==> config.mk <==
export PLATFORM = asap7
export DESIGN_NAME = conv_check
export DESIGN_NICKNAME = d
export VERILOG_FILES = /design/src/rtl/conv_check.sv
export SDC_FILE = /design/constraint.sdc
export NUM_CORES = 1
export LEC_CHECK = 0
export BUFFER_PORTS_ARGS = -buffer_cell BUFx2_ASAP7_75t_R
export CORE_ASPECT_RATIO = 1.5
export CORE_MARGIN = 1.5
export CORE_UTILIZATION = 25
export CORNER = TC
export DETAILED_ROUTE_END_ITERATION = 6
export PLACE_DENSITY = 0.46
export SLEW_MARGIN = 10
export SYNTH_ARGS = -nofsm -noshare
export SYNTH_HDL_FRONTEND = slang
export SYNTH_SLANG_ARGS = --single-unit
==> constraint.sdc <==
# times in ps, capacitances in fF
create_clock -name clk_err -period 1540 [get_ports clk_err]
set_input_delay 308 -clock clk_err [delete_from_list [all_inputs] [get_ports clk_err]]
set_output_delay 308 -clock clk_err [all_outputs]
set_load 2 [all_outputs]
==> src/rtl/conv_check.sv <==
// Convergence checker: streams N*N (new, previous) weight pairs through a 3-stage
// |.|-difference pipeline and flags convergence by max-abs or sum-abs error.
module conv_check #(
    parameter int N        = 4,
    parameter int W        = 26,
    parameter int MAX_ITER = 200,
    localparam int ACC_W   = W + $clog2(N * N),
    localparam int IW      = $clog2(MAX_ITER + 1)
) (
    input  logic             clk_err,
    input  logic             rstn_err,
    input  logic             start,
    input  logic             mode,
    input  logic [ACC_W-1:0] tol,
    input  logic             clr_iter,
    input  logic             in_valid,
    output logic             in_ready,
    input  logic [W-1:0]     in_new,
    input  logic [W-1:0]     in_ica,
    output logic             busy,
    output logic             done,
    output logic             is_converge,
    output logic [ACC_W-1:0] err_out,
    output logic [IW-1:0]    iter_cnt,
    output logic             timeout,
    output logic [1:0]       state_dbg
);

    // Handshake: an element moves on a rising edge where in_valid && in_ready;
    // in_ready is high only in RUN, so nothing transfers after the last element.

    typedef enum logic [1:0] {IDLE = 2'd0, RUN = 2'd1, DRAIN = 2'd2, DONE = 2'd3} state_t;

    localparam int            CW      = $clog2(N * N) + 1;
    localparam logic [CW-1:0] LAST    = CW'(N * N - 1);
    localparam logic [W-1:0]  MIN_NEG = {1'b1, {(W-1){1'b0}}};
    localparam logic [W-1:0]  MAX_POS = {1'b0, {(W-1){1'b1}}};

    // The most negative value has no positive twin, so it clamps to the largest positive.
    function automatic logic [W-1:0] abs_sat(input logic [W-1:0] x);
        if (x == MIN_NEG)  abs_sat = MAX_POS;
        else if (x[W-1])   abs_sat = ~x + W'(1);
        else               abs_sat = x;
    endfunction

    state_t           state, state_nxt;
    logic [CW-1:0]    elem_cnt;
    logic [1:0]       drain_cnt;
    logic             mode_q;
    logic [ACC_W-1:0] tol_q;
    logic             v1, v2;
    logic [W-1:0]     a_q, b_q;
    logic [W:0]       d_q, max_q;
    logic [ACC_W-1:0] sum_q;
    logic [ACC_W-1:0] err_q;
    logic             conv_q;
    logic [IW-1:0]    iter_q;

    logic             xfer, start_frame;
    logic [W:0]       diff, d_abs;
    logic [ACC_W:0]   sum_ext;
    logic [ACC_W-1:0] sum_nxt, metric;
    logic             conv_now;

    assign xfer        = in_valid && (state == RUN);
    assign start_frame = start && (state == IDLE);

    always_comb begin
        state_nxt = state;
        case (state)
            IDLE:    if (start) state_nxt = RUN;
            RUN:     if (xfer && elem_cnt == LAST) state_nxt = DRAIN;
            DRAIN:   if (drain_cnt == 2'd2) state_nxt = DONE;
            DONE:    state_nxt = IDLE;
            default: state_nxt = IDLE;
        endcase
    end

    always_ff @(posedge clk_err or negedge rstn_err) begin
        if (!rstn_err) begin
            state     <= IDLE;
            elem_cnt  <= '0;
            drain_cnt <= '0;
            mode_q    <= 1'b0;
            tol_q     <= '0;
        end else begin
            state <= state_nxt;
            if (start_frame) begin
                mode_q   <= mode;
                tol_q    <= tol;
                elem_cnt <= '0;
            end else if (xfer) begin
                elem_cnt <= elem_cnt + CW'(1);
            end
            drain_cnt <= (state == DRAIN) ? drain_cnt + 2'd1 : 2'd0;
        end
    end

    // Both magnitudes are below 2^(W-1), so the W+1-bit difference never overflows.
    assign diff    = {1'b0, a_q} - {1'b0, b_q};
    assign d_abs   = diff[W] ? (~diff + (W+1)'(1)) : diff;
    assign sum_ext = {1'b0, sum_q} + {{(ACC_W-W){1'b0}}, d_q};
    assign sum_nxt = sum_ext[ACC_W] ? {ACC_W{1'b1}} : sum_ext[ACC_W-1:0];

    always_ff @(posedge clk_err or negedge rstn_err) begin
        if (!rstn_err) begin
            v1    <= 1'b0;
            v2    <= 1'b0;
            a_q   <= '0;
            b_q   <= '0;
            d_q   <= '0;
            max_q <= '0;
            sum_q <= '0;
        end else begin
            v1 <= xfer;
            v2 <= v1;
            if (xfer) begin
                a_q <= abs_sat(in_new);
                b_q <= abs_sat(in_ica);
            end
            if (v1) d_q <= d_abs;
            if (start_frame) begin
                max_q <= '0;
                sum_q <= '0;
            end else if (v2) begin
                if (d_q > max_q) max_q <= d_q;
                sum_q <= sum_nxt;
            end
        end
    end

    assign metric   = mode_q ? sum_q : {{(ACC_W-W-1){1'b0}}, max_q};
    assign conv_now = metric < tol_q;

    always_ff @(posedge clk_err or negedge rstn_err) begin
        if (!rstn_err) begin
            err_q  <= '0;
            conv_q <= 1'b0;
            iter_q <= '0;
        end else begin
            if (state == DONE) begin
                err_q  <= metric;
                conv_q <= conv_now;
            end
            if (clr_iter)
                iter_q <= '0;
            else if (state == DONE)
                iter_q <= conv_now ? '0 :
                          (iter_q == IW'(MAX_ITER)) ? iter_q : iter_q + IW'(1);
        end
    end

    // Results are visible combinationally during DONE, then held from the registers.
    assign in_ready    = (state == RUN);
    assign busy        = (state != IDLE);
    assign done        = (state == DONE);
    assign err_out     = done ? metric : err_q;
    assign is_converge = done ? conv_now : conv_q;
    assign iter_cnt    = iter_q;
    assign timeout     = (iter_q == IW'(MAX_ITER));
    assign state_dbg   = state;

endmodule
== Yosys cells after proc, flatten, opt, wreduce, memory -nomap -nowiden ==
Index checks and enable logic that the tools add are counted.
Storage, ports and cells
  register bits: 217
  bits of input ports: 88
  word-level logic and storage cells: 77
Operators by class
  add/subtract/negate cells: 8
  order comparisons: 2
  eq/ne operators: 12
  mux-type cells: 25
  bitwise operators: 3
  reduce and logical (&&, ||, !) cells: 12
Operator list (count)
  30-bit 2-to-1 mux: 5
  27-bit 2-to-1 mux: 4
  26-bit 2-to-1 mux: 4
  26-bit by 1-bit adder with 26-bit output, second input constant: 2
  26-bit == test, second input constant: 2
  26-bit NOT: 2
  8-bit 2-to-1 mux: 4
  30-bit by 27-bit adder with 31-bit output: 1
  30-bit < comparator: 1
  27-bit by 1-bit adder with 27-bit output, second input constant: 1
  27-bit > comparator: 1
  27-bit NOT: 1
  26-bit by 26-bit subtractor with 27-bit output: 1
  5-bit 2-to-1 mux: 2
  2-bit nonzero test: 5
  8-bit by 1-bit adder with 8-bit output, second input constant: 1
  8-bit == test, second input constant: 1
  2-bit 2-to-1 mux: 4
  2-bit one-hot mux with 4 select lines: 1
  2-bit == test, second input constant: 3
  5-bit by 1-bit adder with 5-bit output, second input constant: 1
  5-bit by 4-bit == test with 1-bit output, second input constant: 1
  2-bit inequality test, second input constant: 2
  2-bit AND reduction: 2
  8 further kinds: 10

== Depth between registers and ports, before layout ==
Gate-level depths: netlist (run 1).
  word-level depth: 5
  gate-level depth with buffers: 17
  mapped depth without buffers: 17

== Least setup slack after synthesis (run 1) ==
Ideal clock, no wire load.
  path kind: input port to flip-flop
  start point: in in_ica[1]
  end point: reg b_q[23]
  setup time: 27.7 ps
  arrival time: 727.9 ps
  setup slack: 784.4 ps
  cell stages on the path: 12
  path through: OR5x1 -> OR5x1 -> OR3x1 -> OR3x1 -> OR3x1 -> OR3x1 -> OR3x1 -> OR3x1 -> OR3x1 -> AND2x4 -> BUFx6f -> AOI22x1
On the way
  word-level cells in the longest chain between the ends: 4
RTL lines
  start: declaration: line 19  | input logic [W-1:0] in_ica,
  26-bit NOT: line 42  | else if (x[W-1]) abs_sat = ~x + W'(1);
  26-bit by 1-bit adder with 26-bit output: line 42
  26-bit 2-to-1 mux: line 42
  26-bit 2-to-1 mux *: line 41  | if (x == MIN_NEG) abs_sat = MAX_POS;
  end signal: assignment: line 119  | b_q <= abs_sat(in_ica);
  end: declaration: line 52  | logic [W-1:0] a_q, b_q;
Mark *: on every way between the ends. The rest lies on a longest branch, timed or not.
A chain may end at the register's enable or synchronous reset.

== Final worst setup path (run 1) ==
  start point: reg mode_q
  end point: out is_converge
On the way
  word-level cells in the longest chain between the ends: 3
RTL lines
  start: declaration: line 49  | logic mode_q;
  start signal: assignment: line 89  | mode_q <= mode;
  30-bit 2-to-1 mux: line 132  | assign metric = mode_q ? sum_q : {{(ACC_W-W-1){1'b0}}, max_q};
  30-bit < comparator: line 133  | assign conv_now = metric < tol_q;
  1-bit 2-to-1 mux: line 158  | assign is_converge = done ? conv_now : conv_q;
  end: declaration: line 22  | output logic is_converge,
Every way passes these cells.

==> results.md, run 1 <==
* Status: complete, no violations
* M4 WL at 297 um
* Mapped Avg Cell Area at 0.139 um^2
* Fmax achieved at 1130 MHz
* Aggregate global routing overflow at 0
* Gp weighted congestion at 0.557
* Kind of critical path: flop to output pin
* Library cells used by synthesis at 39
* DRT M2 WL at 2060 um
* 1st-iter DRT viols at 364
* FF+latch count, synth at 213
* Leak at 0.170 uW
* Master of the slowest instance on the critical path: BUFx3
* FFs w/ async S/R, synth at 100%
* Post-CTS Hold Buffers at 0
* Sink Count at 213
* M3 wire length at 2610 um
* Fin nets at 2040
* Worst vdd ir at 1.36 mV
* Layout area overhead at 11.8%
* Number of I/O port buffers at 132
* DRC at 0
* Critical Path AT at 579 ps
* # fillers at 4198
* Pwr dens at 5710 nW/um^2
* Gr usage total at 5.31%
* Slew Viols, Final at 0
* Area of the core at 917 um^2
* Hpwl dp at 3890 um
* CTS HTree Levels at 1
* Setup Buffers After CTS at 0
* Total power at 1470 uW
* Die area at 1120 um^2
* Largest net degree at the start of global routing at 84
* Io pins at 133
* Worst path cell trace: BUFx3 > INVx1 > BUFx3 > AOI21x1 > XNOR2x2 > OR3x1 > OR3x1 > AO21x1 > AO21x1 > AO211x2 > AND2x2 > AO21x1 > BUFx2
* Clock transition at path regs at 14 ps
* Sequential fraction of the synthesis area at 34.9%
* Fin crit share at 57.6%
* Clk buf depth at 3
* CP Launch Type: flop
* Avg WL per Cell at 2.27 um
* Number of gates resized after CTS at 0
* DR vias/cell at 7.01
* Dpl cell area at 253 um^2
* Endpoints failing setup at 0
* Vias in the first global route at 14471
* MaxCap Viol Count at 0
* Worst Max-Slew Pin Slew at 233 ps
* Crit path top cell by count: AO21x1
* Share of layout cells above drive strength 1 at 38.2%
* Die Wd at 27.8 um
* CTS Buf Count at 15
* Wirelength, routed at 5060 um
* Die Y at 40.2 um
* Post-layout min period at 887 ps
* Top_reg_cell synth: DFFASRHQNx1
* Worst Skew at 7.87 ps
* Hold Path Class: flop to flop
* Via count at 15627
* Syn Inst Count at 1665
* Starting Density at 25.2%
* CTS root buffer: BUFx8
* Setup crit end kind: output pin
* Yosys warnings at 1
* TNS Setup at 0 ps
* Critical Path RT at 1232 ps
* CTS tree: done
* Antenna Cells at 0
* Worst Path Max Fanout at 44
* Post-route design area at 258 um^2
* Most frequent cells in the layout: DFFASRHQNx1, TIEHIx1, AO21x1
* 1st-pass router iterations at 4
* Clock Latency Late Sink at 86 ps
* Post-synthesis instance area at 231 um^2
* Slowest stage delay, CP at 62 ps
* Rows at 137
* Slew headroom at 27.1%
* Post-layout util at 28.2%
* Final hold viol count at 0
* ANT nets after route at 0
* RSZ-0062 raised after global routing: no
* Global-route wire length before repair at 7830 um
synth_stat cells, drive strengths merged, types with 6 or more instances:
| master | n | area share [%] |
|---|---|---|
| INV | 133 | 2.5 |
| AO221 | 30 | 1.9 |
| AOI211 | 6 | 0.45 |
| OAI21 | 24 | 1.2 |
| DFFASRHQN | 213 | 35 |
| AO22 | 9 | 0.51 |
| OA31 | 7 | 0.66 |
| OA21 | 91 | 4.0 |
| MAJ | 48 | 2.7 |
| XNOR2 | 138 | 9.6 |
| AOI22 | 52 | 3.3 |
| XOR2 | 47 | 3.3 |
| AND4 | 13 | 0.57 |
| AND3 | 33 | 1.2 |
| AND2 | 118 | 4.5 |
| OA211 | 67 | 3.4 |
| OR5 | 7 | 0.35 |
| OR4 | 18 | 0.79 |
| BUF | 89 | 2.9 |
| OR3 | 57 | 2.2 |
| AND5 | 9 | 0.45 |
| AO21 | 151 | 5.7 |
| AOI21 | 37 | 1.9 |
| NAND2 | 94 | 3.6 |
| OR2 | 51 | 1.9 |
| NOR2 | 97 | 3.7 |
where the power goes:
part           total, uW  internal [uW]  switching (uW)
registers            372            263             109
clock network        136           75.7            59.9
logic                967            536             430
layer usage:
layer	up-vias	GRT usage [%]	share of wire, %
M7	-	0	0
M2	9020	12.1	41
M6	0	0	0
M5	0	0.910	1.9
M1	6098	-	-
M4	63	1.15	5.9
M3	446	11.5	52
area by class of cell:
| cell class | instances | area [um^2] | area share [%] |
|---|---|---|---|
| clock buffer | 23 | 5.63 | 2.18 |
| clock inverter | 1 | 0.0875 | 0.0339 |
| inverter | 133 | 5.83 | 2.26 |
| multi-input combinational | 1229 | 138 | 53.4 |
| sequential | 213 | 80.7 | 31.3 |
| tap | 274 | 7.99 | 3.09 |
| tie | 213 | 9.32 | 3.61 |
| timing repair buffer | 144 | 10.9 | 4.20 |
worst max-delay path, delay by kind of cell, from the launching register on:
kind / cells / cell delay, ps
compound gates: 5 / 142
xor+xnor: 1 / 40
simple gates: 3 / 93
flops: 1 / 54
buf+inv: 4 / 152
state kept, by name, indices dropped and copies added (netlist names), 2 cells and up:
name	count
b_q	25
state_dbg	2
drain_cnt	2
tol_q	30
d_q	26
a_q	25
sum_q	30
elem_cnt	5
err_q	30
max_q	26
iter_cnt	8
logic make-up (layout without fill, tap and decap cells):
logic type,after synthesis,in the layout,synth area share [%]
simple gates,499,499,19.4
compound gates,494,494,24.5
buf+inv,222,301,5.39
flops,213,213,34.9
xor+xnor,185,185,12.8
fa+ha+maj,51,51,2.99
other cells,1,213,0.0189
worst paths after layout:
check,slack (ps),cells after the start,to,start
min in group asynchronous,222,1,iter_cnt[7]$_DFFE_PN0P_,rstn_err
max in group asynchronous,1119,2,b_q[3]$_DFFE_PN0P_,rstn_err
hold reg to reg,54,1,err_q[28]$_DFF_PN0_,err_q[28]$_DFF_PN0_
setup / recovery,653,13,is_converge,mode_q$_DFFE_PN0P_
hold / removal,54,1,err_q[28]$_DFF_PN0_,err_q[28]$_DFF_PN0_
setup reg to reg,930,17,d_q[25]$_DFFE_PN0P_,a_q[0]$_DFFE_PN0P_
metrics by stage:
| step | worst slack (ps) | hold slack [ps] | cells |
|---|---|---|---|
| after global routing | 626 | 55.9 | 2230 |
| after floorplan | 784 | 55.1 | 1877 |
| after detailed placement | 724 | 54.8 | 2206 |
| after CTS | 639 | 54.5 | 2230 |
| after global placement | 731 | 54.4 | 2206 |
| final | 653 | 54.0 | 2230 |
No activity file was read; power rests on OpenSTA's default activity.
==> inputs of run 2 (changes only) <==
--- a/config.mk
+++ b/config.mk
@@ -11,7 +11,7 @@
 export CORE_UTILIZATION = 25
 export CORNER = TC
 export DETAILED_ROUTE_END_ITERATION = 6
-export PLACE_DENSITY = 0.46
+export PLACE_DENSITY = 0.47
 export SLEW_MARGIN = 10
 export SYNTH_ARGS = -nofsm -noshare
 export SYNTH_HDL_FRONTEND = slang
==> constraint.sdc (replaced) <==
# times in ps, capacitances in fF
create_clock -name clk_err -period 710 [get_ports clk_err]
set_input_delay 142 -clock clk_err [delete_from_list [all_inputs] [get_ports clk_err]]
set_output_delay 142 -clock clk_err [all_outputs]
set_load 2 [all_outputs]
==> run 2 against run 1 <==
  * Flip-flop and latch count did not move
  * Via count fell by 0.26%
  * Combinational power rose by 120%
  * Critical path depth fell by 1
  * Register-to-register slack got worse by 830 ps
  * Clock power rose by 140%
  * Clock skew rose by 1.4 ps
  * Cell count rose by 0.36%
  * Critical endpoint unchanged
  * Largest cell class unchanged
  * Highest routed layer unchanged
==> results.md, run 2 (same netlist as run 1, synthesis figures left out) <==
* Status: complete, no violations
* Logic gate share of total power at 65.1%
* Fin nets at 2045
* DRT M2 WL at 2050 um
* Fin crit share at 96.4%
* Number of gates resized after CTS at 0
* Clk buf depth at 3
* TNS Setup at 0 ps
* Hpwl dp at 3860 um
* Worst Max-Slew Pin Slew at 248 ps
* Largest regs: err_q (30), sum_q (30), tol_q (30)
* CTS tree: done
* 1st-pass router iterations at 3
* Post-CTS Hold Buffers at 0
* Die Y at 40.2 um
* Rows at 137
* Gr usage total at 5.23%
* Final WS setup at 25.9 ps
* Leak at 0.172 uW
* Gp weighted congestion at 0.549
* Worst Path Max Fanout at 43
* Post-layout min period at 684 ps
* Starting Density at 25.2%
* NetSw at 1310 uW
* Sink Count at 213
* Fmax achieved at 1460 MHz
* Final hold viol count at 0
* M3 wire length at 2540 um
* CTS HTree Levels at 1
* Sw Share at 40.6%
* Die area at 1120 um^2
* Area of the core at 917 um^2
* 1st-iter DRT viols at 439
* Critical Path RT at 568 ps
* Most frequent cells in the layout: DFFASRHQNx1, TIEHIx1, AO21x1
* DRC at 0
* Io pins at 133
* Reg power frac at 25.0%
* Avg WL per Cell at 2.22 um
* Via count at 15587
* Setup Buffers After CTS at 0
* Critical Path AT at 542 ps
* DR vias/cell at 6.96
* M4 WL at 291 um
* MaxCap Viol Count at 0
* Clock transition at path regs at 16 ps
* Worst vdd ir at 3.11 mV
* CP Launch Point: mode_q$_DFFE_PN0P_
* Share of layout cells above drive strength 1 at 38.5%
* Aggregate global routing overflow at 0
* Hold Path Class: input pin to asynchronous set/reset pin
* Die Wd at 27.8 um
* Clock Latency Late Sink at 87 ps
* Clock Power Share at 9.9%
* Dpl ws at 61.8 ps
* Slew headroom at 22.6%
* Setup crit end kind: output pin
* Vias in the first global route at 14394
* CTS root buffer: BUFx8
* RSZ-0062 raised after global routing: no
* Kind of critical path: flop to output pin
* CTS Buf Count at 16
* Antenna Cells at 0
* R2r startpoint: a_q[0]$_DFFE_PN0P_
* Number of I/O port buffers at 132
* Pwr dens at 12400 nW/um^2
* # fillers at 4163
* Largest net degree at the start of global routing at 107
* Wirelength, routed at 4960 um
* Layout area overhead at 12.4%
* CP Launch Type: flop
* Cell Int Power at 1920 uW
* Slew Viols, Final at 0
* ANT nets after route at 0
* Global-route wire length before repair at 7750 um
* Worst Skew at 9.24 ps
* Endpoints failing setup at 0
[run 2: cell types whose count changed in the layout (fill, tap and decap cells not counted)]
cell,previous run,this run
BUFx2,133,132
BUFx10,2,3
BUFx3,10,12
INVx5,0,4
BUFx6f,3,4
BUFx8,7,5
BUFx16f,12,14
CKINVDCx10,0,1
[run 2: stage by stage]
step | hold slack (ps) | area (um^2) | util (%) | total power, uW | instances
finish | 49.8 | 260 | 28.3 | 3230 | 2238
global placement | 54.7 | 253 | 27.6 | 2910 | 2210
floorplan | 55.1 | 240 | - | 2710 | 1877
CTS | 49.2 | 260 | 28.3 | 3260 | 2238
detailed placement | 55.0 | 253 | 27.6 | 2930 | 2210
global route | 46.7 | 260 | 28.3 | 3380 | 2238
[run 2: critical path, cell delays in order (launching register included)]
cell,delay (ps)
DFFASRHQNx1,62
BUFx3,58
AND2x2,44
AOI21x1,19
XNOR2x2,41
OR3x1,30
OR3x1,28
AO21x1,23
AO21x1,27
AO211x2,28
AND2x2,33
AO21x1,29
BUFx2,24
[run 2: metal layers]
metal | share of wire, % | global-route usage (%) | vias to the layer above
M7 | 0 | 0 | -
M6 | 0 | 0 | 0
M2 | 41 | 12.1 | 8975
M4 | 5.9 | 1.14 | 55
M1 | - | - | 6111
M5 | 1.7 | 0.804 | 0
M3 | 51 | 11.2 | 446
[run 2: layout make-up]
class	instances	area, um^2	area share [%]
multi-input cells	1229	138	53.1
flip-flops and latches	213	80.7	31.1
repair buffers	148	11.4	4.38
tie cells	213	9.32	3.59
well taps	274	7.99	3.07
clock buffers	22	5.85	2.25
inverters	133	5.83	2.24
clock inverters	6	0.846	0.325
[run 2: worst paths after layout]
kind / slack [ps] / cells past startpoint / end
setup / recovery: 26 / 12 / is_converge
setup reg to reg: 102 / 17 / d_q[25]$_DFFE_PN0P_
min in group clk_err: 54 / 1 / err_q[26]$_DFF_PN0_
max in group asynchronous: 493 / 2 / iter_cnt[0]$_DFFE_PN0P_
hold / removal: 50 / 1 / iter_cnt[5]$_DFFE_PN0P_
hold reg to reg: 54 / 1 / err_q[26]$_DFF_PN0_
[run 2: power by group through the flow]
stage | combinational (uW) | sequential [uW] | clock (uW)
after floorplan | 1980 | 730 | 0
after global placement | 2100 | 814 | 0
after detailed placement | 2110 | 816 | 0
after CTS | 2120 | 808 | 330
after global routing | 2220 | 825 | 341
final | 2100 | 806 | 320
